### src/rtl/muldiv_arbiter.sv
// muldiv_arbiter
//   Two-port round-robin arbiter and sequencer for the shared mul/div unit.
//   Accepts one request at a time from requester 0 or 1, issues it to the
//   unit, captures the unit result and returns it to the requester that
//   issued it. Only one operation is ever in flight.
//
// Ports
//   clock, reset                 clock; synchronous active-high reset
//   reqN_valid/ready             request handshake (N = 0, 1)
//   reqN_src0/src1/op/sign       request payload (op: 01 MUL, 10 DIV, else illegal)
//   respN_valid/ready            result handshake back to requester N
//   respN_res0/res1              result (MUL lo/hi, DIV quotient/remainder)
//   md_in_valid/ready            issue handshake to the unit
//   md_src0/src1/op/sign         latched operation fields to the unit
//   md_out_valid/ready           result handshake from the unit
//   md_res0/res1                 unit result
//   busy                         arbiter not idle
//   owner                        requester currently served
module muldiv_arbiter #(
  parameter int unsigned W = 32
) (
  input  logic         clock,
  input  logic         reset,
  input  logic         req0_valid,
  output logic         req0_ready,
  input  logic [W-1:0] req0_src0,
  input  logic [W-1:0] req0_src1,
  input  logic [1:0]   req0_op,
  input  logic         req0_sign,
  input  logic         req1_valid,
  output logic         req1_ready,
  input  logic [W-1:0] req1_src0,
  input  logic [W-1:0] req1_src1,
  input  logic [1:0]   req1_op,
  input  logic         req1_sign,
  output logic         resp0_valid,
  input  logic         resp0_ready,
  output logic [W-1:0] resp0_res0,
  output logic [W-1:0] resp0_res1,
  output logic         resp1_valid,
  input  logic         resp1_ready,
  output logic [W-1:0] resp1_res0,
  output logic [W-1:0] resp1_res1,
  output logic         md_in_valid,
  input  logic         md_in_ready,
  output logic [W-1:0] md_src0,
  output logic [W-1:0] md_src1,
  output logic [1:0]   md_op,
  output logic         md_sign,
  input  logic         md_out_valid,
  output logic         md_out_ready,
  input  logic [W-1:0] md_res0,
  input  logic [W-1:0] md_res1,
  output logic         busy,
  output logic         owner
);

  typedef enum logic [1:0] {IDLE, ISSUE, WAIT, RESP} state_t;

  state_t       state, state_nx;
  logic         prio;
  logic [W-1:0] src0_q, src1_q, res0_q, res1_q;
  logic [1:0]   op_q;
  logic         sign_q;

  logic         gnt;
  logic         accept;
  logic         legal;
  logic         resp_done;
  logic         res_capture;
  logic [W-1:0] sel_src0, sel_src1;
  logic [1:0]   sel_op;
  logic         sel_sign;

  always_comb begin
    state_nx     = state;
    req0_ready   = 1'b0;
    req1_ready   = 1'b0;
    resp0_valid  = 1'b0;
    resp1_valid  = 1'b0;
    md_in_valid  = 1'b0;
    md_out_ready = 1'b0;
    accept       = 1'b0;
    resp_done    = 1'b0;
    res_capture  = 1'b0;

    // Ties go to prio; otherwise the lone valid requester (req1 iff only it is valid).
    gnt      = (req0_valid && req1_valid) ? prio : req1_valid;
    sel_src0 = gnt ? req1_src0 : req0_src0;
    sel_src1 = gnt ? req1_src1 : req0_src1;
    sel_op   = gnt ? req1_op   : req0_op;
    sel_sign = gnt ? req1_sign : req0_sign;
    legal    = (sel_op == 2'b01) || (sel_op == 2'b10);

    unique case (state)
      IDLE: begin
        accept     = req0_valid || req1_valid;
        req0_ready = accept && !gnt;
        req1_ready = accept && gnt;
        if (accept) state_nx = legal ? ISSUE : RESP;
      end
      ISSUE: begin
        md_in_valid = 1'b1;
        if (md_in_ready) state_nx = WAIT;
      end
      WAIT: begin
        md_out_ready = 1'b1;
        res_capture  = md_out_valid;
        if (md_out_valid) state_nx = RESP;
      end
      RESP: begin
        resp0_valid = !owner;
        resp1_valid = owner;
        resp_done   = owner ? resp1_ready : resp0_ready;
        if (resp_done) state_nx = IDLE;
      end
      default: state_nx = IDLE;
    endcase
  end

  always_ff @(posedge clock) begin
    if (reset) state <= IDLE;
    else       state <= state_nx;
  end

  always_ff @(posedge clock) begin
    if (reset) begin
      prio   <= 1'b0;
      owner  <= 1'b0;
      src0_q <= '0;
      src1_q <= '0;
      op_q   <= '0;
      sign_q <= 1'b0;
      res0_q <= '0;
      res1_q <= '0;
    end else begin
      if (accept) begin
        owner  <= gnt;
        src0_q <= sel_src0;
        src1_q <= sel_src1;
        op_q   <= sel_op;
        sign_q <= sel_sign;
        // Illegal ops skip the unit and answer with a zero result.
        if (!legal) begin
          res0_q <= '0;
          res1_q <= '0;
        end
      end
      if (res_capture) begin
        res0_q <= md_res0;
        res1_q <= md_res1;
      end
      if (resp_done) prio <= !owner;
    end
  end

  assign md_src0    = src0_q;
  assign md_src1    = src1_q;
  assign md_op      = op_q;
  assign md_sign    = sign_q;
  assign resp0_res0 = res0_q;
  assign resp0_res1 = res1_q;
  assign resp1_res0 = res0_q;
  assign resp1_res1 = res1_q;
  assign busy       = (state != IDLE);

endmodule

### config.mk
export PLATFORM = asap7
export DESIGN_NAME = muldiv_arbiter
export DESIGN_NICKNAME = d
export VERILOG_FILES = /design/src/rtl/muldiv_arbiter.sv
export SDC_FILE = /design/constraint.sdc
export NUM_CORES = 1
export LEC_CHECK = 0
export ABC_AREA = 1
export BUFFER_PORTS_ARGS = -buffer_cell BUFx2_ASAP7_75t_R
export CORE_UTILIZATION = 40
export CORNER = WC
export CTS_CLUSTER_DIAMETER = 8
export DETAILED_ROUTE_END_ITERATION = 12
export MAX_ROUTING_LAYER = M5
export PLACE_DENSITY = 0.75
export SYNTH_ARGS = -nofsm -noshare
export SYNTH_HDL_FRONTEND = slang
export SYNTH_SLANG_ARGS = --single-unit
export TNS_END_PERCENT = 30
### constraint.sdc
# times in ps, capacitances in fF
create_clock -name clock -period 395 [get_ports clock]
set_input_delay 79 -clock clock [delete_from_list [all_inputs] [get_ports clock]]
set_output_delay 79 -clock clock [all_outputs]
set_load 2 [all_outputs]
==> results of run 1 <==
-- synth_stat cells --
library cell | instances | area (um^2)
BUFx10 | 1 | 0.204
NOR2x2 | 2 | 0.292
NAND2x1 | 68 | 5.95
BUFx3 | 9 | 0.787
AND2x2 | 38 | 3.32
NAND2x2 | 5 | 0.729
AND2x4 | 1 | 0.146
BUFx5 | 1 | 0.117
AND3x1 | 37 | 3.24
NOR2x1 | 23 | 2.01
AO22x1 | 16 | 2.10
OR3x1 | 2 | 0.175
BUFx2 | 110 | 8.02
DFFHQNx1 | 135 | 39.4
AO221x1 | 16 | 2.33
OA211x2 | 1 | 0.117
BUFx12f | 7 | 1.84
AOI21x1 | 67 | 7.81
OAI21x1 | 6 | 0.700
OA21x2 | 70 | 7.14
NAND3x1 | 66 | 10.6
INVx2 | 1 | 0.0583
AO21x1 | 52 | 4.55
NAND3x2 | 2 | 0.583
INVx3 | 1 | 0.0729
INVx1 | 144 | 6.30
-- area by class of cell --
type	instances	area (um^2)
sequential	135	39.4
tap	120	3.50
timing repair buffer	550	42.6
clock buffer	24	5.23
multi-input combinational	472	52.0
inverter	146	6.60
clock inverter	8	0.846
fill	1403	116
-- worst max-delay path, cell delays in order (launching register included) --
cell      delay (ps)
DFFHQNx1          94
NAND2x2           21
BUFx6f            29
NAND2x2           19
NOR2x1            28
BUFx6f            33
BUFx6f            26
-- how the worst max path moves through the flow --
stage / slack (ps) / endpoint / startpoint
4_1_cts: -61 / req1_ready / prio
5_1_grt: -79 / req1_ready / prio
3_3_place_gp: -25 / resp0_res0[29] / prio
2_1_floorplan: 1 / resp0_res0[0] / prio
6_report: -59 / req1_ready / prio
3_5_place_dp: -31 / resp0_res0[18] / prio
-- sequential cells by signal (all words and copies together), names as in the netlist --
register    cells
md_src0        32
resp0_res0     32
resp0_res1     32
prio            1
md_src1        32
owner           1
state           2
md_op           2
md_sign         1
-- through the flow --
step                      TNS [ps]  instance area [um^2]   util  std cells
final                        -2883                   150  0.565       1455
after global routing         -4500                   150  0.565       1455
after CTS                    -3130                   150  0.563       1453
after detailed placement     -2864                   137  0.515       1340
after global placement       -2387                   137  0.515       1340
after floorplan                  0                   109      -        881
-- layer usage --
metal  part of all wire  wire, um
M7                    0         0
M4                 0.15       433
M5                0.055       163
M2                 0.36      1070
M6                    0         0
M3                 0.44      1310
-- cells by family after synthesis --
| kind of cell | Yosys count |
|---|---|
| DFF | 135 |
| and+or+nand+nor | 244 |
| buffers and inverters | 274 |
| AOI/OAI and AO/OA | 228 |
-- what timing repair did --
| action | in CTS | in global routing |
|---|---|---|
| pin swaps | 5 | 4 |
| setup endpoints to repair | 103 | 136 |
| hold endpoints to repair | 64 | 0 |
| resized for setup | 30 | 14 |
| cloned | 1 | 0 |
| hold buffers | 64 | 0 |
| setup buffers | 16 | 2 |
-- where the power goes --
part / internal, mW / switching (mW) / total, mW
sequential: 0.379 / 0.0126 / 0.392
combinational: 0.185 / 0.193 / 0.380
clock: 0.230 / 0.142 / 0.372
total: 0.793 / 0.348 / 1.14
==> summary.md, run 1 <==
| Metric | Value |
|---|---|
| DRT Wirelength | `2970 um` |
| Required @ worst endpoint | `316 ps` |
| Die area | `341 um^2` |
| Share of layout cells above drive strength 1 | `0.530` |
| Die X | `18.5 um` |
| Post-route clock skew | `8.53 ps` |
| Status | `finished, violations left` |
| CTS Buffer Depth | `2` |
| Reg2Reg Depth | `10` |
| Hold/Removal Path Class | `in2reg` |
| Core area | `266 um^2` |
| GRT M2 Usage | `0.222` |
| Number of top-level pins | `409` |
| Ant diodes | `0` |
| Most frequent cells in the layout | `BUFx2, INVx1, DFFHQNx1` |
| H-tree levels | `4` |
| Area share of and/or/nand/nor cells after synthesis | `0.249` |
| Period utilization | `1.15` |
| Setup Crit Path Kind | `reg2out` |
| CP Max Fanout | `3` |
| Starting Density | `0.408` |
| Fin nets | `1528` |
| Layer with the highest usage | `M2` |
| Largest net degree at the start of global routing | `65` |
| DR iter-0 viols | `198` |
| Vias in the first global route | `8892` |
| Post-synthesis xor/xnor area fraction | `0` |
| Largest family of logic cells by synthesized area | `simple AND/OR/NAND/NOR gates` |
| VDD IR-drop max | `0.00351 V` |
| CTS buffer count | `17` |
| DR pass1 iterations | `4` |
| Hold path depth | `3` |
| Area grow syn2layout | `38.3%` |
| Warnings, synthesis | `1` |
| DR vias | `9217` |
| Worst R2R Start | `prio` |
| Power per cell area | `7610 mW/mm^2` |
| Failing checks | `negative setup slack` |
| Wirelength per Cell | `2.04 um` |
| Netlist cell types | `26` |
| Max frequency | `2200 MHz` |
| Tot GR Track Use | `0.134` |
| Post-DP HPWL | `2210 um` |
| Compound-Gate Fraction of Synth Area | `0.228` |
| Grt total ovfl | `0` |
| Clk sinks | `135` |
| CTS clk-pin slew, worst paths | `26 ps` |
| Hold EP | `md_src0[9]` |
| Worst skew pair latency | `122 ps` |
| Residual DRC | `0` |
| Final setup fails | `87` |
| Global routing usage on M4 | `0.0595` |
| CTS tree | `done` |
| Pre-CTS setup slack | `-30.8 ps` |
| FF-to-FF setup slack | `-49 ps` |
| Nature of the critical path startpoint | `register` |
| DR vias/cell | `6.33` |
| WHS | `11.6 ps` |
| Syn Area/Cell | `0.123 um^2` |
| Antenna Violating Nets Remaining | `0` |
| CP Capture Type | `primary output` |
| Tmin final | `454 ps` |
| M3 GRT Util | `0.191` |
| Adder-cell share of the synthesized area | `0` |
| Leak pwr | `2030 nW` |
| Final Power | `1.14 mW` |
| Port Buffers | `408` |
| Mapped Cells | `881` |
| Commonest non-fill, non-tap cell in the layout | `BUFx2` |
| Worst R2R End | `resp0_res0[18]` |
| Maximum capacitance violations | `0` |
| Sequential area share after synthesis | `0.363` |
| Final max-slew violation count | `0` |
| Worst Hold Launch | `req1_src0[9]` |
| Max_slew headroom | `0.237` |
| RSZ-0062 raised after global routing | `yes` |
| Syn_nets | `1087` |
| Global-route wire length before repair | `4530 um` |
| Root buf cell | `BUFx4` |
| Die H | `18.5 um` |
| FF+latch count, synth | `135` |
| Crit path DAT | `375 ps` |
| Mapped Area | `109 um^2` |
| Slew @ Worst Pin | `244 ps` |
| Final Hold Violating Endpoints | `0` |
| Rows | `60` |
| Worst setup margin | `-58.9 ps` |
| Placer Congestion | `0.636` |
No activity file was read; power rests on OpenSTA's default activity.
==> run 2: changes to the inputs <==
--- a/config.mk
+++ b/config.mk
@@ -12,7 +12,8 @@
 export CTS_CLUSTER_DIAMETER = 8
 export DETAILED_ROUTE_END_ITERATION = 12
 export MAX_ROUTING_LAYER = M5
-export PLACE_DENSITY = 0.75
+export PLACE_DENSITY = 0.73
+export SETUP_SLACK_MARGIN = 2.0
 export SYNTH_ARGS = -nofsm -noshare
 export SYNTH_HDL_FRONTEND = slang
 export SYNTH_SLANG_ARGS = --single-unit
==> constraint.sdc (replaced) <==
# times in ps, capacitances in fF
create_clock -name clock -period 470 [get_ports clock]
set_input_delay 94 -clock clock [delete_from_list [all_inputs] [get_ports clock]]
set_output_delay 94 -clock clock [all_outputs]
set_load 2 [all_outputs]
==> run 2 against run 1 <==
- the flow now finishes without violations
- cell area down 4.9%
- clock skew up 0.35 ps
- worst setup slack better by 71 ps
- clock power down 12%
- combinational power down 22%
- utilization down 2.7 points
- sequential power down 16%
- hold slack worse by 4.8 ps
- sequential cell count unchanged
- final cell count down 6.3%
- global-route usage down 0.63 points
==> summary.md, run 2 (synthesis results as in run 1) <==
| Metric | Value |
|---|---|
| Required @ worst endpoint | `376 ps` |
| Power per cell area | `6680 mW/mm^2` |
| Ant diodes | `0` |
| CTS Buffer Depth | `2` |
| Root buf cell | `BUFx4` |
| Filler instances | `1454` |
| Clk sinks | `135` |
| Pint | `0.665 mW` |
| Core area | `266 um^2` |
| Antenna Violating Nets Remaining | `0` |
| Sw power | `0.287 mW` |
| Placer Congestion | `0.645` |
| DR pass1 iterations | `4` |
| Maximum capacitance violations | `0` |
| Placed cell areas | `135 um^2` |
| Gate power share | `0.313` |
| Sw frac | `0.301` |
| CP Max Fanout | `11` |
| Nature of the critical path startpoint | `register` |
| Fin nets | `1436` |
| Tot GR Track Use | `0.128` |
| Post-layout instance area | `143 um^2` |
| Flop pwr share | `0.345` |
| Clock Power Share | `0.342` |
| Leak pwr | `1900 nW` |
| DRT Wirelength | `2850 um` |
| Vias in the first global route | `8397` |
| Finished Layout Cells | `1363` |
| DR vias | `8734` |
| Crit path DAT | `364 ps` |
| Final setup fails | `0` |
| CTS buffer count | `17` |
| Hold/Removal Path Class | `in2reg` |
| Rows | `60` |
| DR vias/cell | `6.41` |
| Largest net degree at the start of global routing | `57` |
| WHS | `6.74 ps` |
| Post-route clock skew | `8.88 ps` |
| Slew @ Worst Pin | `244 ps` |
| Status | `finished clean` |
| Worst setup margin | `11.8 ps` |
| Residual DRC | `0` |
| Share of layout cells above drive strength 1 | `0.495` |
| DR iter-0 viols | `184` |
| Worst skew pair latency | `122 ps` |
| Max_slew headroom | `0.238` |
| Die X | `18.5 um` |
| Cell count after placement | `1319` |
| Port Buffers | `408` |
| Final max-slew violation count | `0` |
| Period utilization | `0.975` |
| CP Capture Type | `primary output` |
| Wirelength per Cell | `2.09 um` |
| Setup Crit Path Kind | `reg2out` |
| Die area | `341 um^2` |
| Max frequency | `2180 MHz` |
| CTS tree | `done` |
| H-tree levels | `4` |
| Starting Density | `0.408` |
| Final Hold Violating Endpoints | `0` |
| Global-route wire length before repair | `4300 um` |
| Area grow syn2layout | `31.6%` |
| Tmin final | `458 ps` |
| RSZ-0062 raised after global routing | `yes` |
| Die H | `18.5 um` |
| Number of top-level pins | `409` |
| Pre-CTS setup slack | `15.3 ps` |
| Final core utilization | `0.537` |
| Post-DP HPWL | `2210 um` |
| CTS clk-pin slew, worst paths | `26 ps` |
| Commonest non-fill, non-tap cell in the layout | `BUFx2` |
| Grt total ovfl | `0` |
| VDD IR-drop max | `0.00258 V` |
| Most frequent cells in the layout | `BUFx2, INVx1, DFFHQNx1` |
[run 2: timing repair]
action,CTS,global route
hold buffers,0,1
pin swaps,4,4
endpoints found under the hold margin,0,1
cloned,1,0
gates resized for setup,6,6
endpoints found under the setup margin,5,23
setup buffers,8,3
[run 2: cell type report]
class,count,area [um^2],area share
repair buffers,458,35.0,0.245
clock buffers,25,5.63,0.0394
flip-flops and latches,135,39.4,0.276
well taps,120,3.50,0.0245
multi-input cells,472,51.9,0.363
clock inverters,7,0.948,0.00663
inverters,146,6.52,0.0456
[run 2: through the flow]
step | TNS (ps) | total power, mW
floorplan | 0 | 0.555
global placement | 0 | 0.631
detailed placement | 0 | 0.633
CTS | 0 | 0.959
global route | -8.30 | 0.981
finish | 0 | 0.954
[run 2: worst paths after layout]
kind,startpoint,to,slack [ps],cells past startpoint
max,prio,req1_ready,12,5
min,md_res1[24],resp0_res1[24],7,3
max reg2reg,prio,resp0_res1[30],30,10
min reg2reg,resp0_res0[22],resp0_res0[22],110,3
[run 2: per-layer routing]
| layer | part of all wire | wire (um) | track usage |
|---|---|---|---|
| M2 | 0.37 | 1070 | 0.212 |
| M3 | 0.42 | 1200 | 0.172 |
| M4 | 0.14 | 400 | 0.0621 |
| M5 | 0.066 | 188 | 0.0413 |
| M6 | 0 | 0 | - |
| M7 | 0 | 0 | - |
[run 2: worst max-delay path: stages, from the launching register on]
cell      delay, ps
DFFHQNx1         93
NAND2x2          34
NAND2x2          23
NOR2x2           23
BUFx6f           34
BUFx3            31
[run 2: power groups by stage]
stage	Clock, mW	Sequential, mW	Combinational [mW]
after floorplan	0	0.336	0.219
after global placement	0	0.339	0.293
after detailed placement	0	0.339	0.294
after CTS	0.330	0.329	0.300
after global routing	0.338	0.330	0.313
final	0.327	0.329	0.298
==> run 3: changes to the inputs <==
--- a/config.mk
+++ b/config.mk
@@ -7,12 +7,12 @@
 export LEC_CHECK = 0
 export ABC_AREA = 1
 export BUFFER_PORTS_ARGS = -buffer_cell BUFx2_ASAP7_75t_R
-export CORE_UTILIZATION = 40
+export CORE_UTILIZATION = 49
 export CORNER = WC
 export CTS_CLUSTER_DIAMETER = 8
 export DETAILED_ROUTE_END_ITERATION = 12
 export MAX_ROUTING_LAYER = M5
-export PLACE_DENSITY = 0.73
+export PLACE_DENSITY = 0.85
 export SETUP_SLACK_MARGIN = 2.0
 export SYNTH_ARGS = -nofsm -noshare
 export SYNTH_HDL_FRONTEND = slang
==> run 3 against run 2 <==
- routed wire length fell by 3.2%
- hold slack improved by 1.2 ps
- count of clock-buffer cells in the layout up 2
- critical path type unchanged
- largest cell class unchanged
==> summary.md, run 3 (synthesis results as in run 1) <==
| Metric | Value |
|---|---|
| DR pass1 iterations | `4` |
| Most frequent cells in the layout | `BUFx2, INVx1, DFFHQNx1` |
| Hold path depth | `3` |
| Pre-CTS setup slack | `15.5 ps` |
| DR WL M4 | `456 um` |
| DRT Wirelength | `2760 um` |
| Placer Congestion | `0.649` |
| Global-route wire length before repair | `4240 um` |
| Largest net degree at the start of global routing | `65` |
| Root buf cell | `BUFx4` |
| Port Buffers | `408` |
| Slew @ Worst Pin | `252 ps` |
| Sw frac | `0.291` |
| Required @ worst endpoint | `376 ps` |
| Post-layout instance area | `142 um^2` |
| CTS buffer count | `17` |
| Crit-path slowest cell | `DFFHQNx2` |
| Post-DP HPWL | `2150 um` |
| Die area | `285 um^2` |
| Pint | `0.688 mW` |
| Clk sinks | `135` |
| Leak pwr | `1890 nW` |
| Setup Crit Path Kind | `reg2out` |
| Area grow syn2layout | `31.0%` |
| Hold EP | `resp0_res1[9]` |
| Gate power share | `0.302` |
| Final Hold Violating Endpoints | `0` |
| M2 WL | `937 um` |
| Core area | `217 um^2` |
| CTS Buffer Depth | `2` |
| Residual DRC | `0` |
| Worst R2R End | `resp0_res1[6]` |
| Die H | `16.9 um` |
| CTS clk-pin slew, worst paths | `24 ps` |
| Number of top-level pins | `409` |
| Starting Density | `0.501` |
| Worst R2R Start | `prio` |
| Flop pwr share | `0.339` |
| Tot GR Track Use | `0.151` |
| Vias in the first global route | `8441` |
| VDD IR-drop max | `0.00276 V` |
| Ant diodes | `0` |
| Post-route clock skew | `7.77 ps` |
| Commonest non-fill, non-tap cell in the layout | `BUFx2` |
| DR vias/cell | `6.47` |
| RSZ-0062 raised after global routing | `yes` |
| Clock Power Share | `0.359` |
| Max frequency | `2160 MHz` |
| Status | `finished clean` |
| Grt total ovfl | `0` |
| Power per cell area | `6840 mW/mm^2` |
| Tmin final | `463 ps` |
| H-tree levels | `4` |
| Placed cell areas | `134 um^2` |
| CP max stage delay | `107 ps` |
| Antenna Violating Nets Remaining | `0` |
| DR vias | `8661` |
| Wirelength per Cell | `2.07 um` |
| Rows | `54` |
| Max_slew headroom | `0.214` |
| Worst setup margin | `6.66 ps` |
| CP cell instances | `NAND2x2 > NOR2x2 > AND2x6 > BUFx6f` |
| Share of layout cells above drive strength 1 | `0.491` |
| Period utilization | `0.986` |
| FF-to-FF setup slack | `13 ps` |
| Hold/Removal Path Class | `in2reg` |
| Filler instances | `1118` |
| Nature of the critical path startpoint | `register` |
| CP bufs+invs | `1` |
| CP Depth | `4` |
| Final max-slew violation count | `0` |
| Die X | `16.9 um` |
| CP Max Fanout | `14` |
| Final setup fails | `0` |
| Reg2Reg Depth | `10` |
| Routed wl M3 | `1180 um` |
| Fin nets | `1423` |
| Crit path DAT | `369 ps` |
| Worst skew pair latency | `122 ps` |
| DR iter-0 viols | `207` |
| Maximum capacitance violations | `0` |
| CTS tree | `done` |
| Sw power | `0.283 mW` |
| CP Capture Type | `primary output` |
| CP top delay family | `flip-flops` |
| Worst Hold Launch | `md_res1[9]` |
==> run 3: cell count changes in the layout (fill, tap and decap cells not counted), sizes merged <==
| cell | before | now |
|---|---|---|
| INV | 152 | 149 |
| CKINVDC | 1 | 2 |
| BUF | 483 | 472 |
==> run 3: worst min-delay path, cell delays in order <==
cell and delay (ps):
BUFx2 24, NAND2x1 17, AOI21x1 15
==> run 3: area by class of cell <==
type	count	area, um^2	area share
inverter	146	6.53	0.0459
timing repair buffer	445	33.9	0.239
tap	108	3.15	0.0221
clock buffer	27	6.36	0.0447
sequential	135	39.4	0.277
clock inverter	5	0.977	0.00687
multi-input combinational	472	51.9	0.365
==> run 3: worst max path at each step <==
| stage | startpoint | end |
|---|---|---|
| finish | state[0] | req0_ready |
| global route | state[0] | req0_ready |
| CTS | state[0] | resp0_valid |
| detailed placement | req0_valid | resp0_res1[27] |
| global placement | req0_valid | resp0_res1[9] |
| floorplan | prio | resp0_res0[0] |
==> run 3: timing repair <==
item / 4_1_cts / 5_1_grt
endpoints found under the setup margin: 6 / 19
resized for setup: 9 / 5
hold buffers: 0 / 1
pin swaps: 2 / 0
gates cloned: 1 / 0
setup buffers: 6 / 0
endpoints found under the hold margin: 0 / 1
==> run 3: routing by layer <==
| layer | track usage | vias to the layer above | part of all wire |
|---|---|---|---|
| M3 | 0.209 | 652 | 0.43 |
| M7 | - | - | 0 |
| M6 | - | 0 | 0 |
| M2 | 0.239 | 4383 | 0.34 |
| M1 | - | 3434 | - |
| M5 | 0.0483 | 0 | 0.069 |
| M4 | 0.0799 | 192 | 0.17 |
==> run 3: through the flow <==
stage               hold WS (ps)  std cells  utilization  TNS, ps  power [mW]
global placement             109       1298        0.619        0       0.627
finish                      7.89       1338        0.657        0       0.972
floorplan                    109        881            -        0       0.555
global route              0.0729       1338        0.657    -59.9        1.00
CTS                         3.40       1337        0.656    -6.87       0.977
detailed placement           110       1298        0.619        0       0.629
==> run 3: power by group through the flow <==
stage               Sequential [mW]  Combinational [mW]  Clock, mW
floorplan                     0.336               0.219          0
global placement              0.339               0.287          0
detailed placement            0.340               0.289          0
finish                        0.330               0.294      0.349
global route                  0.331               0.308      0.361
CTS                           0.330               0.295      0.352
